<file path="config.mk">
export PLATFORM = ihp-sg13g2
export DESIGN_NAME = mem_arbiter
export DESIGN_NICKNAME = d
export VERILOG_FILES = /design/src/rtl/mem_arbiter.sv
export SDC_FILE = /design/constraint.sdc
export NUM_CORES = 1
export LEC_CHECK = 0
export BUFFER_PORTS_ARGS = -buffer_cell sg13g2_buf_1
export CELL_PAD_IN_SITES_DETAIL_PLACEMENT = 1
export CELL_PAD_IN_SITES_GLOBAL_PLACEMENT = 1
export CORE_MARGIN = 22
export CORE_UTILIZATION = 40
export CTS_CLUSTER_DIAMETER = 50
export CTS_CLUSTER_SIZE = 4
export DETAILED_ROUTE_END_ITERATION = 7
export GPL_TIMING_DRIVEN = 0
export PLACE_DENSITY_LB_ADDON = 0.08
export SYNTH_ARGS = -nofsm -noshare
export SYNTH_HDL_FRONTEND = slang
export SYNTH_SLANG_ARGS = --single-unit
</file>
<file path="constraint.sdc">
create_clock -name clk -period 1.28 [get_ports clk]
set_input_delay 0.064 -clock clk [delete_from_list [all_inputs] [get_ports clk]]
set_output_delay 0.064 -clock clk [all_outputs]
set_load 0.03 [all_outputs]
</file>
<file path="src/rtl/mem_arbiter.sv">
// Round-robin arbiter between instruction fetch (read-only) and data access
// for a single main_memory port, with a fixed multi-cycle access latency.
module mem_arbiter #(
  parameter int unsigned ADDR_W  = 20,
  parameter int unsigned DATA_W  = 32,
  parameter int unsigned LATENCY = 5
) (
  input  logic              clk,
  input  logic              reset,
  input  logic              if_req,
  input  logic [ADDR_W-1:0] if_addr,
  output logic [DATA_W-1:0] if_rdata,
  output logic              if_ack,
  input  logic              d_req,
  input  logic              d_wr,
  input  logic [ADDR_W-1:0] d_addr,
  input  logic [DATA_W-1:0] d_wdata,
  output logic [DATA_W-1:0] d_rdata,
  output logic              d_ack,
  output logic [ADDR_W-1:0] mem_addr,
  output logic [DATA_W-1:0] mem_wdata,
  output logic              mem_wrt_en,
  input  logic [DATA_W-1:0] mem_rdata,
  output logic              busy
);

  typedef enum logic [1:0] {
    ST_IDLE = 2'd0,
    ST_BUSY = 2'd1,
    ST_RESP = 2'd2
  } state_t;

  // Counter reload: the access spans LATENCY cycles, counting down to zero.
  localparam logic [3:0] CNT_INIT = 4'(LATENCY - 1);

  state_t      state_r;
  logic        last_grant_r;  // 1 = data port served last
  logic        grant_r;       // 1 = data port owns the current access
  logic        wr_r;
  logic [3:0]  cnt_r;
  logic        grant_d_s;

  // Pick the requester to serve: alternate when both ask, else whoever asks.
  always_comb begin
    grant_d_s = 1'b0;
    if (if_req && d_req) begin
      grant_d_s = ~last_grant_r;
    end else if (d_req) begin
      grant_d_s = 1'b1;
    end else begin
      grant_d_s = 1'b0;
    end
  end

  // Access sequencer: IDLE -> BUSY (LATENCY cycles) -> RESP -> IDLE.
  always_ff @(posedge clk or negedge reset) begin
    if (!reset) begin
      state_r      <= ST_IDLE;
      last_grant_r <= 1'b1;
      grant_r      <= 1'b0;
      wr_r         <= 1'b0;
      cnt_r        <= 4'd0;
      if_rdata     <= '0;
      if_ack       <= 1'b0;
      d_rdata      <= '0;
      d_ack        <= 1'b0;
      mem_addr     <= '0;
      mem_wdata    <= '0;
      mem_wrt_en   <= 1'b0;
      busy         <= 1'b0;
    end else begin
      if_ack     <= 1'b0;
      d_ack      <= 1'b0;
      mem_wrt_en <= 1'b0;
      case (state_r)
        ST_IDLE: begin
          if (if_req || d_req) begin
            grant_r  <= grant_d_s;
            wr_r     <= grant_d_s & d_wr;
            mem_addr <= grant_d_s ? d_addr : if_addr;
            if (grant_d_s) begin
              mem_wdata <= d_wdata;
            end
            cnt_r <= CNT_INIT;
            // A one-cycle access is already in its last cycle once granted.
            mem_wrt_en <= (CNT_INIT == 4'd0) && grant_d_s && d_wr;
            busy       <= 1'b1;
            state_r    <= ST_BUSY;
          end
        end
        ST_BUSY: begin
          if (cnt_r != 4'd0) begin
            cnt_r      <= cnt_r - 4'd1;
            mem_wrt_en <= (cnt_r == 4'd1) && wr_r;
          end else begin
            if (!wr_r) begin
              if (grant_r) begin
                d_rdata <= mem_rdata;
              end else begin
                if_rdata <= mem_rdata;
              end
            end
            if (grant_r) begin
              d_ack <= 1'b1;
            end else begin
              if_ack <= 1'b1;
            end
            state_r <= ST_RESP;
          end
        end
        ST_RESP: begin
          last_grant_r <= grant_r;
          busy         <= 1'b0;
          state_r      <= ST_IDLE;
        end
        default: begin
          busy    <= 1'b0;
          state_r <= ST_IDLE;
        end
      endcase
    end
  end

endmodule

</file>
[Word-level counts from Yosys, hierarchy flattened]
Cells that the tools add are included.
Operators by class
  $add $sub $neg: 1
  $mul: 0
  divide/modulo/power cells: 0
  $lt $le $gt $ge: 0
  equality and inequality tests: 6
  shift-type cells: 0
  mux-type cells: 19
  bitwise operators: 6
  reductions and logical operators: 13
Operators with widths (number)
  $mux 20: 1
  $mux 1: 11
  $mux 4: 2
  $pmux 4 s2: 1
  $reduce_and 4->1: 2
  $ne 2x2->1 const B: 3
  $reduce_and 2->1: 3
  $reduce_and 3->1: 2
  $not 1->1: 5
  $eq 4x1->1 const B: 1
  $mux 2: 2
  $pmux 2 s2: 1
  $reduce_bool 4->1: 1
  $sub 4x1->4 const B: 1
  $eq 2x1->1 const B: 1
  $eq 2x2->1 const B: 1
  $logic_and 1x1->1: 2
  $logic_not 2->1: 1
  $pmux 1 s2: 1
  $reduce_bool 2->1: 1
  $and 1x1->1: 1
  $logic_or 1x1->1: 1
Word-level totals
  bits in registers: 129
  latch bits: 0
  memory bits (writable): 0
  memory bits (read-only): 0
  input port bits: 109
  output and inout port bits: 120
  word-level logic and storage cells: 58
  memories kept: 0

[Logic depth before layout (Yosys ltp)]
Gate-level depths: netlist of run 1.
  word-level depth: 4
  gate-level depth with buffers: 7
  depth with buffers taken out: 5

[Worst setup path before layout of run 1]
Ideal clock, no wire load.
  path type: flip-flop to flip-flop
  start point: reg cnt_r[0]
  end point: reg if_rdata[0]
  setup time: 122 ps
  data arrival time: 998 ps
  data required time: 1158 ps
  slack: 160 ps
  cell stages (with the launch flop): 6
  path buffers: 1
  clock period less this slack: 1120 ps
  path through: dfrbpq_1 -> nor4_2 -> nand2_2 -> nor3_2 -> buf_8 -> mux2_1
On the way
  cells in the longest elaborated chain, start to end: 3
Ends and longest elaborated chain
  start: declaration: line 40  | logic [3:0] cnt_r;
  start signal: assignment: line 93  | cnt_r <= cnt_r - 4'd1;
  $reduce_bool 4->1: line 92  | if (cnt_r != 4'd0) begin
  $not 1->1 (no source line)
  $reduce_and 4->1 (no source line)
  end signal: assignment: line 100  | if_rdata <= mem_rdata;
  end: declaration: line 12  | output logic [DATA_W-1:0] if_rdata,
No other way between the ends.
A chain may end at the register's enable or synchronous reset.

[Worst setup path after layout of run 1]
  start point: reg cnt_r[1]
  end point: reg if_rdata[16]
The elaborated chain is that of the path after synthesis.

==> results of run 1 <==
[final timing paths]
| path | startpoint | to | slack, ns | cells past startpoint |
|---|---|---|---|---|
| max | cnt_r[1] | if_rdata[16] | 0.04 | 7 |
| min | d_req | mem_addr[0] | 0.08 | 5 |
| max reg2reg | cnt_r[1] | if_rdata[16] | 0.04 | 7 |
| min reg2reg | last_grant_r | last_grant_r | 0.30 | 2 |
| max in group asynchronous | reset | mem_wdata[0] | 0.49 | 5 |
| min in group asynchronous | reset | if_rdata[8] | 0.11 | 2 |
[metrics by stage]
| stage | TNS [ns] | power, W | area [µm²] | worst slack, ns |
|---|---|---|---|---|
| after CTS | 0 | 0.02006 | 14590 | 0.006080 |
| after global placement | -262.59 | 0.01436 | 11000 | -2.066 |
| after floorplan | 0 | 0.01251 | 9348 | 0.1600 |
| after global routing | -0.4465 | 0.02096 | 14690 | -0.02815 |
| after detailed placement | -12.11 | 0.01455 | 11290 | -0.3248 |
| final | 0 | 0.02012 | 14690 | 0.04032 |
[power groups by stage]
stage               combinational [W]  clock (W)  sequential (W)
CTS                           0.00594    0.00524         0.00889
finish                        0.00602    0.00519         0.00891
floorplan                     0.00201          0          0.0105
global route                  0.00645    0.00544         0.00908
detailed placement            0.00564          0         0.00891
global placement              0.00545          0         0.00892
[flip-flops by register name (all words and copies together) (netlist names)]
register	cells
d_rdata	32
if_rdata	32
mem_wdata	32
mem_addr	20
cnt_r	4
state_r	2
busy	1
d_ack	1
grant_r	1
if_ack	1
last_grant_r	1
mem_wrt_en	1
wr_r	1
[cell type report]
class                           count  share of cell area
Buffer                             20             0.01581
Multi-Input combinational cell    195              0.1825
Timing Repair Buffer              381              0.2597
Clock buffer                       49              0.1024
Clock inverter                      1           0.0003705
Inverter                           23            0.008644
Sequential cell                   129              0.4306
[per-layer routing]
layer / global-route usage / vias to the layer above
Metal1: - / 2254
Metal2: 0.2636 / 2192
Metal3: 0.1361 / 71
Metal4: 0.006681 / 0
Metal5: 0 / -
[timing repair]
action | in CTS | in global routing
pin swaps | 2 | 3
endpoints found under the setup margin | 92 | 86
hold buffers | 105 | 0
gates resized for setup | 17 | 12
setup buffers | 2 | 7
hold endpoints to repair | 117 | 0
[layout by cell type, fill, tap and decap left out, types with 2 or more instances in the layout]
cell type	n
buf_1	271
dfrbpq_1	125
dlygate4sd3_1	105
mux2_1	94
buf_8	40
nand2_1	26
inv_1	23
a21oi_1	21
a22oi_1	21
buf_16	16
buf_2	11
buf_4	7
o21ai_1	6
nand2b_1	4
nand3_1	4
dfrbpq_2	4
nor2_1	2
and2_1	2
nor3_1	2
mux2_2	2
[cell families after synthesis]
logic type | Yosys count | synth area share
compound gates | 48 | 0.05058
mux | 96 | 0.1867
buf+inv | 43 | 0.03746
flops | 129 | 0.6761
xor+xnor | 1 | 0.001553
simple gates | 50 | 0.04756
[worst max-delay path: stages, from the launching register on]
cell and delay (ns):
dfrbpq_2 0.20, nor4_2 0.19, nand2_2 0.11, nor3_2 0.12, buf_8 0.11, buf_8 0.07, buf_4 0.12, mux2_1 0.19
==> run_results.csv, run 1 <==
group,metric,value,unit
timing,drv_fanout,1,
power_and_ir_drop,p_sw,0.005802,W
yosys,post-synth-top-area-cell,"dfrbpq_1",
timing,fmaxAchievable,806.7,MHz
yosys,ys_seq_area_frac,0.6761,
worst_setup_path,end_kind,"flip-flop",
grt,grt_pass1_vias,5046,
yosys,ys_ff_latch,129,
clock_tree,clk_path_buf_depth,3,
worst_setup_path,crit_required,1.53,ns
route,drc,0,
clock_tree,path_clk_slew,0.03,ns
clock_tree,clkLatencyLatePin,0.37,ns
yosys,yosysUniqueCellTypes,28,
floorplanning,core_area,0.02308,mm²
clock_tree,cts.sinks,129,
floorplanning,die_x,196.9,µm
worst_setup_path,worst_ep_arrival_time,1.49,ns
place,placed_cells,634,
route,wl_per_cell,35.28,µm
power_and_ir_drop,sw_frac_of_total,0.2883,
worst_setup_path,critPathMaxFanout,8,
run,max-cap-violations,0,
floorplanning,initial_core_util,0.4050,
clock_tree,cts_tree,"done",
yosys,synthFlopType,"dfrbpq_1",
yosys,avgSynthCellArea,25.47,µm²
floorplanning,die_h,196.9,µm
power_and_ir_drop,peakVddDrop,0.01385,V
cells_and_area,syn_to_final_growth,57.18,%
yosys,synth_commonest_cells,"dfrbpq_1 (129), mux2_1 (94), nand2_1 (26)",
cells_and_area,fin_cells,798,
yosys,synth_area,0.009348,mm²
power_and_ir_drop,p_per_area,1370,mW/mm²
power_and_ir_drop,p_seq_frac,0.443,
yosys,synth_top_area_share,0.6761,
worst_setup_path,critical_path_class,"reg2reg",
yosys,synth_most_common_cell,"dfrbpq_1",
yosys,yosys-top-cells-area,"dfrbpq_1 (68%), mux2_1 (18%), a22oi_1 (2.4%)",
floorplanning,num_rows,40,
cells_and_area,antenna_cells,0,
yosys,syn_nets,476,
worst_setup_path,start_kind,"flip-flop",
yosys,syn_inst,367,
route,wl_metal2,16260,µm
cells_and_area,fin_util,0.6366,
place,io_buffers,228,
grt,grt_start_max_net_pins,17,
yosys,yosysWarnings,1,
timing,fin_worst_skew,0.008948,ns
power_and_ir_drop,combPwrFrac,0.299,
clock_tree,cts_root_buffer,"buf_8",
place,gp_congestion,0.6025,
power_and_ir_drop,p_leak,590.8,nW
floorplanning,die-area,0.03876,mm²
route,routed_wl,28150,µm
run_status,outcome,"complete, but fails checks",
place,dpl.hpwl,19790,µm
timing,hold_viol,0,
cells_and_area,fillers,1347,
route,wl_metal3,11090,µm
route,dr_total_vias,4517,
power_and_ir_drop,p_int,0.01432,W
route,metal4_length,794,µm
timing,min_period,1.240,ns
grt,grt_use_total,0.09763,
clock_tree,numCtsBuffers,49,
timing,setup_viol,0,
hold_path,hold_class,"in2reg",
route,drtIter0Drc,246,
route,drtPass1Iterations,4,
cells_and_area,multiInputGateArea,0.002682,mm²
timing,post-route-period-util,0.9685,
power_and_ir_drop,clock_power_share,0.258,
cells_and_area,drive_gt1_frac,0.1090,
timing,slew_headroom,0.8968,
timing,whs,0.08106,ns
route,drt.antenna.violating_nets,0,
clock_tree,cts.htree.levels,5,
route,viasPerCell,5.660,
grt,grt_first_pass_wirelength,41320,µm
cells_and_area,seqCellArea,0.006327,mm²
run_status,violations,"fanout limit",
timing,tightest_slew,0.2589,ns
grt,grt_overflow_total,0,
floorplanning,io_pins,229,
timing,slew_viol_final,0,
grt,antenna_found_initial,0,
route,maxUsedRoutingLayer,"Metal4",
cells_and_area,nets,908,
floorplanning,tap_cells,0,
No activity file was read; power rests on OpenSTA's default activity.
==> inputs of run 2 (changes only) <==
Settings changed: ABC_AREA set to 1, CAP_MARGIN set to 20, CORE_UTILIZATION 40 to 39.
==> run 2 against run 1 <==
- the run still ends with fanout limit unresolved
- clock power about the same
- utilization fell by 2.7 points
- critical path depth up 2
- global-route usage rose by 0.43 points
- sequential power down 2.4%
- sequential share of layout area down 2.2 points
- synthesized cell count up 58%
- register-to-register slack improved by 0.02 ns
- hold slack worse by 0.064 ns
- design area up 5.2%
- clock skew down 0.00057 ns
- critical endpoint is now d_rdata[3]
- final cell count grew 29%
==> run_results.csv, run 2 <==
group,metric,value,unit
run_status,outcome,"complete, but fails checks",
run_status,violations,"fanout limit",
worst_setup_path,crit_required,1.53,ns
yosys,synth_commonest_cells,"nand2_1 (190), dfrbpq_1 (129), nand3_1 (69)",
timing,post-route-period-util,0.9564,
hold_path,hold_class,"in2reg",
floorplanning,die_x,204.4,µm
yosys,ys_seq_area_frac,0.6301,
timing,fmaxAchievable,816.8,MHz
route,routed_wl,31900,µm
yosys,synth_compound_area_frac,0.07808,
grt,grt_use_total,0.1019,
timing,fin_worst_skew,0.008381,ns
yosys,synth_area,0.01003,mm²
timing,slew_viol_final,0,
floorplanning,initial_core_util,0.3953,
worst_setup_path,start_kind,"flip-flop",
cells_and_area,drive_gt1_frac,0.1080,
worst_setup_path,cpLargestDelayFamily,"simple AND/OR/NAND/NOR gates",
grt,antenna_found_initial,0,
yosys,synth_comb_area_leader,"simple AND/OR/NAND/NOR gates",
power_and_ir_drop,p_leak,651.1,nW
yosys,synthFlopType,"dfrbpq_1",
cells_and_area,antenna_cells,0,
yosys,avgSynthCellArea,17.26,µm²
yosys,post-synth-top-area-cell,"dfrbpq_1",
cells_and_area,largestRegisters,"d_rdata (32), if_rdata (32), mem_wdata (32)",
yosys,synth_top_area_share,0.6301,
worst_setup_path,worst_ep_arrival_time,1.47,ns
place,gp_congestion,0.5938,
yosys,yosysWarnings,1,
floorplanning,die_h,204.4,µm
grt,grt_pass1_vias,6115,
clock_tree,cts_root_buffer,"buf_8",
timing,slew_headroom,0.8965,
grt,grt_overflow_total,0,
yosys,ys_ff_latch,129,
floorplanning,die-area,0.04177,mm²
clock_tree,clkLatencyLatePin,0.37,ns
route,viasPerCell,5.461,
power_and_ir_drop,p_per_area,1277,mW/mm²
cells_and_area,nets,1138,
cells_and_area,fillers,1635,
yosys,yosys-top-cells-area,"dfrbpq_1 (63%), nand2_1 (14%), nand3_1 (6.2%)",
power_and_ir_drop,peakVddDrop,0.03573,V
timing,tightest_slew,0.2595,ns
route,drtPass1Iterations,4,
clock_tree,clk_path_buf_depth,3,
clock_tree,cts_tree,"done",
worst_setup_path,critPathSlowestCell,"dfrbpq_1",
yosys,syn_nets,690,
grt,grt_start_max_net_pins,17,
floorplanning,tap_cells,0,
floorplanning,io_pins,229,
timing,setup_viol,0,
clock_tree,cts.htree.levels,5,
cells_and_area,syn_to_final_growth,54.14,%
place,io_buffers,228,
yosys,yosysUniqueCellTypes,21,
cells_and_area,stdcell_area,0.01546,mm²
worst_setup_path,timing.critical_path.buf_inv,3,
power_and_ir_drop,power,0.01975,W
cells_and_area,mostFrequentLayoutCell,"buf_1",
yosys,synth_xor_area_frac,0.002895,
clock_tree,cts.sinks,129,
yosys,syn_inst,581,
place,dpl_cell_area,0.01210,mm²
worst_setup_path,critical_path_class,"reg2reg",
route,wl_per_cell,31.03,µm
route,drt.antenna.violating_nets,0,
floorplanning,core_area,0.02538,mm²
run,max-cap-violations,0,
floorplanning,num_rows,42,
yosys,synth_most_common_cell,"nand2_1",
timing,whs,0.01665,ns
route,dr_total_vias,5614,
cells_and_area,layout_common_cells,"buf_1 (280), nand2_1 (188), dfrbpq_1 (129)",
timing,hold_viol,0,
timing,drv_fanout,1,
route,drtIter0Drc,265,
yosys,synth-simple-area-share,0.2104,
worst_setup_path,crit_path_max_incr_delay,0.21,ns
place,dpl.hpwl,23090,µm
clock_tree,numCtsBuffers,49,
worst_setup_path,critPathMaxFanout,8,
clock_tree,path_clk_slew,0.02,ns
grt,grt_first_pass_wirelength,47560,µm
yosys,synth_mux_area_frac,0,
worst_setup_path,crit_chain,"nor2_2 -> nand2_2 -> nor2_2 -> nand3_1 -> buf_2 -> buf_4 -> buf_2 -> nand2_1 -> nand2_1",
timing,min_period,1.224,ns
worst_setup_path,end_kind,"flip-flop",
route,drc,0,
-- run 2: worst min-delay path: cells and delay by family --
family          cells  cell delay [ns]
compound gates      1             0.06
simple gates        2             0.10
buf+inv             2             0.13
-- run 2: cell type report --
class                   instances  area (µm²)  share of cell area
clock inverters                 1       5.443           0.0003521
multi-input cells             352        2934              0.1898
flip-flops and latches        129        6320              0.4088
repair buffers                397        3908              0.2528
clock buffers                  49        1504             0.09729
plain buffers                  37       437.3             0.02828
inverters                      63       352.0             0.02277
-- run 2: cells by family after synthesis --
logic type             Yosys count
AO/OA/AOI/OAI                   82
flip-flops                     129
AND/OR/NAND/NOR                268
buffers and inverters          100
XOR/XNOR                         2
-- run 2: power breakdown --
| part | internal, W | total, W | switching, W |
|---|---|---|---|
| combinational | 0.00183 | 0.00584 | 0.00401 |
| clock | 0.00370 | 0.00521 | 0.00151 |
| sequential | 0.00808 | 0.00870 | 0.000622 |
-- run 2: metrics by stage --
step	TNS [ns]	std cells	utilization	setup WS, ns
floorplan	0	581	-	0.3149
global placement	-270.78	809	0.4605	-2.134
detailed placement	-4.888	866	0.4768	-0.1295
CTS	0	1025	0.6068	0.001036
global route	-0.1110	1028	0.6093	-0.02158
finish	0	1028	0.6093	0.05578
-- run 2: path summary, 6_finish.rpt --
check / from / to / slack (ns) / cells after the start
min in group asynchronous: reset / if_rdata[3] / 0.11 / 2
hold reg to reg: cnt_r[3] / cnt_r[3] / 0.28 / 2
setup / recovery: cnt_r[1] / d_rdata[3] / 0.06 / 9
max in group asynchronous: reset / if_rdata[14] / 0.52 / 5
setup reg to reg: cnt_r[1] / d_rdata[3] / 0.06 / 9
hold / removal: d_req / mem_addr[19] / 0.02 / 5
-- run 2: repair_timing --
item | CTS | global route
gates resized for setup | 7 | 18
hold buffers | 105 | 0
setup endpoints to repair | 72 | 80
hold endpoints to repair | 117 | 0
pin swaps | 2 | 3
setup buffers | 4 | 3
-- run 2: layer usage --
layer   routed length (µm)  up-vias  global-route usage
Metal1                   -     2869                   -
Metal5                   0        -                   0
Metal4                 605        0            0.001808
Metal3               13190       71              0.1512
Metal2               18110     2674              0.2682
==> inputs of run 3 (changes only) <==
Settings changed: MAX_ROUTING_LAYER set to Metal4.
==> run 3 against run 2 <==
- the flow still finishes with violations (fanout limit)
- non-clock buffer count unchanged
- die area unchanged
- total power about the same
- sequential power about the same
- combinational power about the same
- clock-buffer cell count unchanged
==> run_results.csv, run 3 (synthesis results as in run 2) <==
group,metric,value,unit
power_and_ir_drop,peakVddDrop,0.03561,V
power_and_ir_drop,p_per_area,1277,mW/mm²
timing,slew_headroom,0.8987,
clock_tree,cts_root_buffer,"buf_8",
grt,grt_start_max_net_pins,17,
floorplanning,io_pins,229,
cells_and_area,mostFrequentLayoutCell,"buf_1",
worst_setup_path,timing.critical_path.buf_inv,3,
power_and_ir_drop,p_sw,0.006131,W
route,wl_metal3,13290,µm
worst_setup_path,critical_path_class,"reg2reg",
run_status,violations,"fanout limit",
worst_setup_path,crit_chain,"nor2_2 -> nand2_2 -> nor2_2 -> nand3_1 -> buf_2 -> buf_4 -> buf_2 -> nand2_1 -> nand2_1",
worst_setup_path,critPathSlowestCell,"dfrbpq_1",
floorplanning,die_x,204.4,µm
power_and_ir_drop,clock_power_share,0.263,
grt,grt_first_pass_wirelength,47650,µm
route,dr_total_vias,5629,
route,metal4_length,661,µm
timing,drv_fanout,1,
route,wl_metal2,17980,µm
floorplanning,die_h,204.4,µm
power_and_ir_drop,p_seq_frac,0.441,
floorplanning,die-area,0.04177,mm²
worst_setup_path,critPathMaxFanout,8,
clock_tree,path_clk_slew,0.02,ns
timing,tightest_slew,0.2541,ns
timing,whs,0.01379,ns
power_and_ir_drop,combPwrFrac,0.296,
run_status,outcome,"complete, but fails checks",
cells_and_area,fin_cells,1028,
cells_and_area,syn_to_final_growth,54.16,%
grt,grt_use_total,0.1414,
timing,finalSetupTns,0,ns
route,drtIter0Drc,234,
clock_tree,clk_path_buf_depth,3,
place,placed_cells,866,
clock_tree,cts.sinks,129,
place,io_buffers,228,
worst_setup_path,end_kind,"flip-flop",
worst_setup_path,crit_path_max_incr_delay,0.21,ns
cells_and_area,multiInputGateArea,0.002934,mm²
clock_tree,numCtsBuffers,49,
clock_tree,clkLatencyLatePin,0.37,ns
place,gp_congestion,0.7456,
route,drc,0,
grt,grt_overflow_total,0,
worst_setup_path,cpLargestDelayFamily,"simple AND/OR/NAND/NOR gates",
timing,fin_worst_skew,0.007555,ns
route,viasPerCell,5.476,
floorplanning,num_rows,42,
power_and_ir_drop,p_int,0.01361,W
cells_and_area,seqCellArea,0.006320,mm²
timing,slew_viol_final,0,
timing,post-route-period-util,0.9435,
place,pre_cts_slack,-0.1295,ns
route,routed_wl,31930,µm
cells_and_area,nets,1138,
place,dpl.hpwl,23090,µm
timing,setup_viol,0,
clock_tree,cts.htree.levels,5,
cells_and_area,fillers,1634,
clock_tree,cts_tree,"done",
power_and_ir_drop,p_leak,651.2,nW
grt,antenna_found_initial,0,
power_and_ir_drop,sw_frac_of_total,0.3106,
timing,finalWorstSetupSlack,0.07235,ns
cells_and_area,largestRegisters,"d_rdata (32), if_rdata (32), mem_wdata (32)",
floorplanning,tap_cells,0,
cells_and_area,layout_common_cells,"buf_1 (279), nand2_1 (188), dfrbpq_1 (129)",
route,drtPass1Iterations,4,
worst_setup_path,crit_required,1.53,ns
worst_setup_path,start_kind,"flip-flop",
floorplanning,core_area,0.02538,mm²
timing,min_period,1.208,ns
floorplanning,initial_core_util,0.3953,
timing,fmaxAchievable,828.1,MHz
worst_setup_path,worst_ep_arrival_time,1.46,ns
route,wl_per_cell,31.06,µm
cells_and_area,drive_gt1_frac,0.1089,
route,drt.antenna.violating_nets,0,
hold_path,hold_class,"in2reg",
timing,hold_viol,0,
grt,grt_pass1_vias,6154,
cells_and_area,antenna_cells,0,
run,max-cap-violations,0,
power_and_ir_drop,power,0.01974,W
## run 3: changes by cell type in the layout (fill, tap and decap cells not counted)
cell   before  now
buf_2      34   35
buf_1     280  279
## run 3: per-layer routing
layer,vias to the layer above,part of all wire,global-route usage
Metal2,2681,0.56,0.2676
Metal3,80,0.42,0.1516
Metal4,0,0.021,0.001808
Metal5,-,0,-
Metal1,2868,-,-
## run 3: cell type report
cell class	count	area share
inverter	63	0.02276
buffer	37	0.02828
clock inverter	1	0.0003520
sequential	129	0.4087
clock buffer	49	0.09728
timing repair buffer	397	0.2529
multi-input combinational	352	0.1897
## run 3: repair_timing
item	4_1_cts	5_1_grt
hold buffers	105	0
setup endpoints to repair	72	80
pin swaps	2	3
hold endpoints to repair	117	0
resized for setup	7	19
setup buffers	4	3
## run 3: power groups by stage
stage	clock (W)	combinational (W)	sequential, W
final	0.00520	0.00584	0.00870
after global routing	0.00545	0.00639	0.00884
after CTS	0.00525	0.00580	0.00869
after detailed placement	0	0.00552	0.00872
after global placement	0	0.00522	0.00872
after floorplan	0	0.00179	0.0103
## run 3: through the flow
step | instance area [µm²] | util
2_1_floorplan | 10030 | -
3_3_place_gp | 11680 | 0.4605
3_5_place_dp | 12100 | 0.4768
4_1_cts | 15400 | 0.6068
5_1_grt | 15460 | 0.6093
6_report | 15460 | 0.6093
## run 3: worst min-delay path, delay by kind of cell
| family | cells | cell delay (ns) |
|---|---|---|
| buf+inv | 2 | 0.12 |
| compound gates | 1 | 0.05 |
| simple gates | 2 | 0.10 |
## run 3: path summary, 6_finish.rpt
path	from	endpoint	slack [ns]	cells past startpoint
max	cnt_r[1]	d_rdata[3]	0.07	9
min	d_req	mem_addr[19]	0.01	5
max reg2reg	cnt_r[1]	d_rdata[3]	0.07	9
min reg2reg	cnt_r[3]	cnt_r[3]	0.28	2
max in group asynchronous	reset	d_rdata[16]	0.54	5
min in group asynchronous	reset	if_rdata[3]	0.11	2
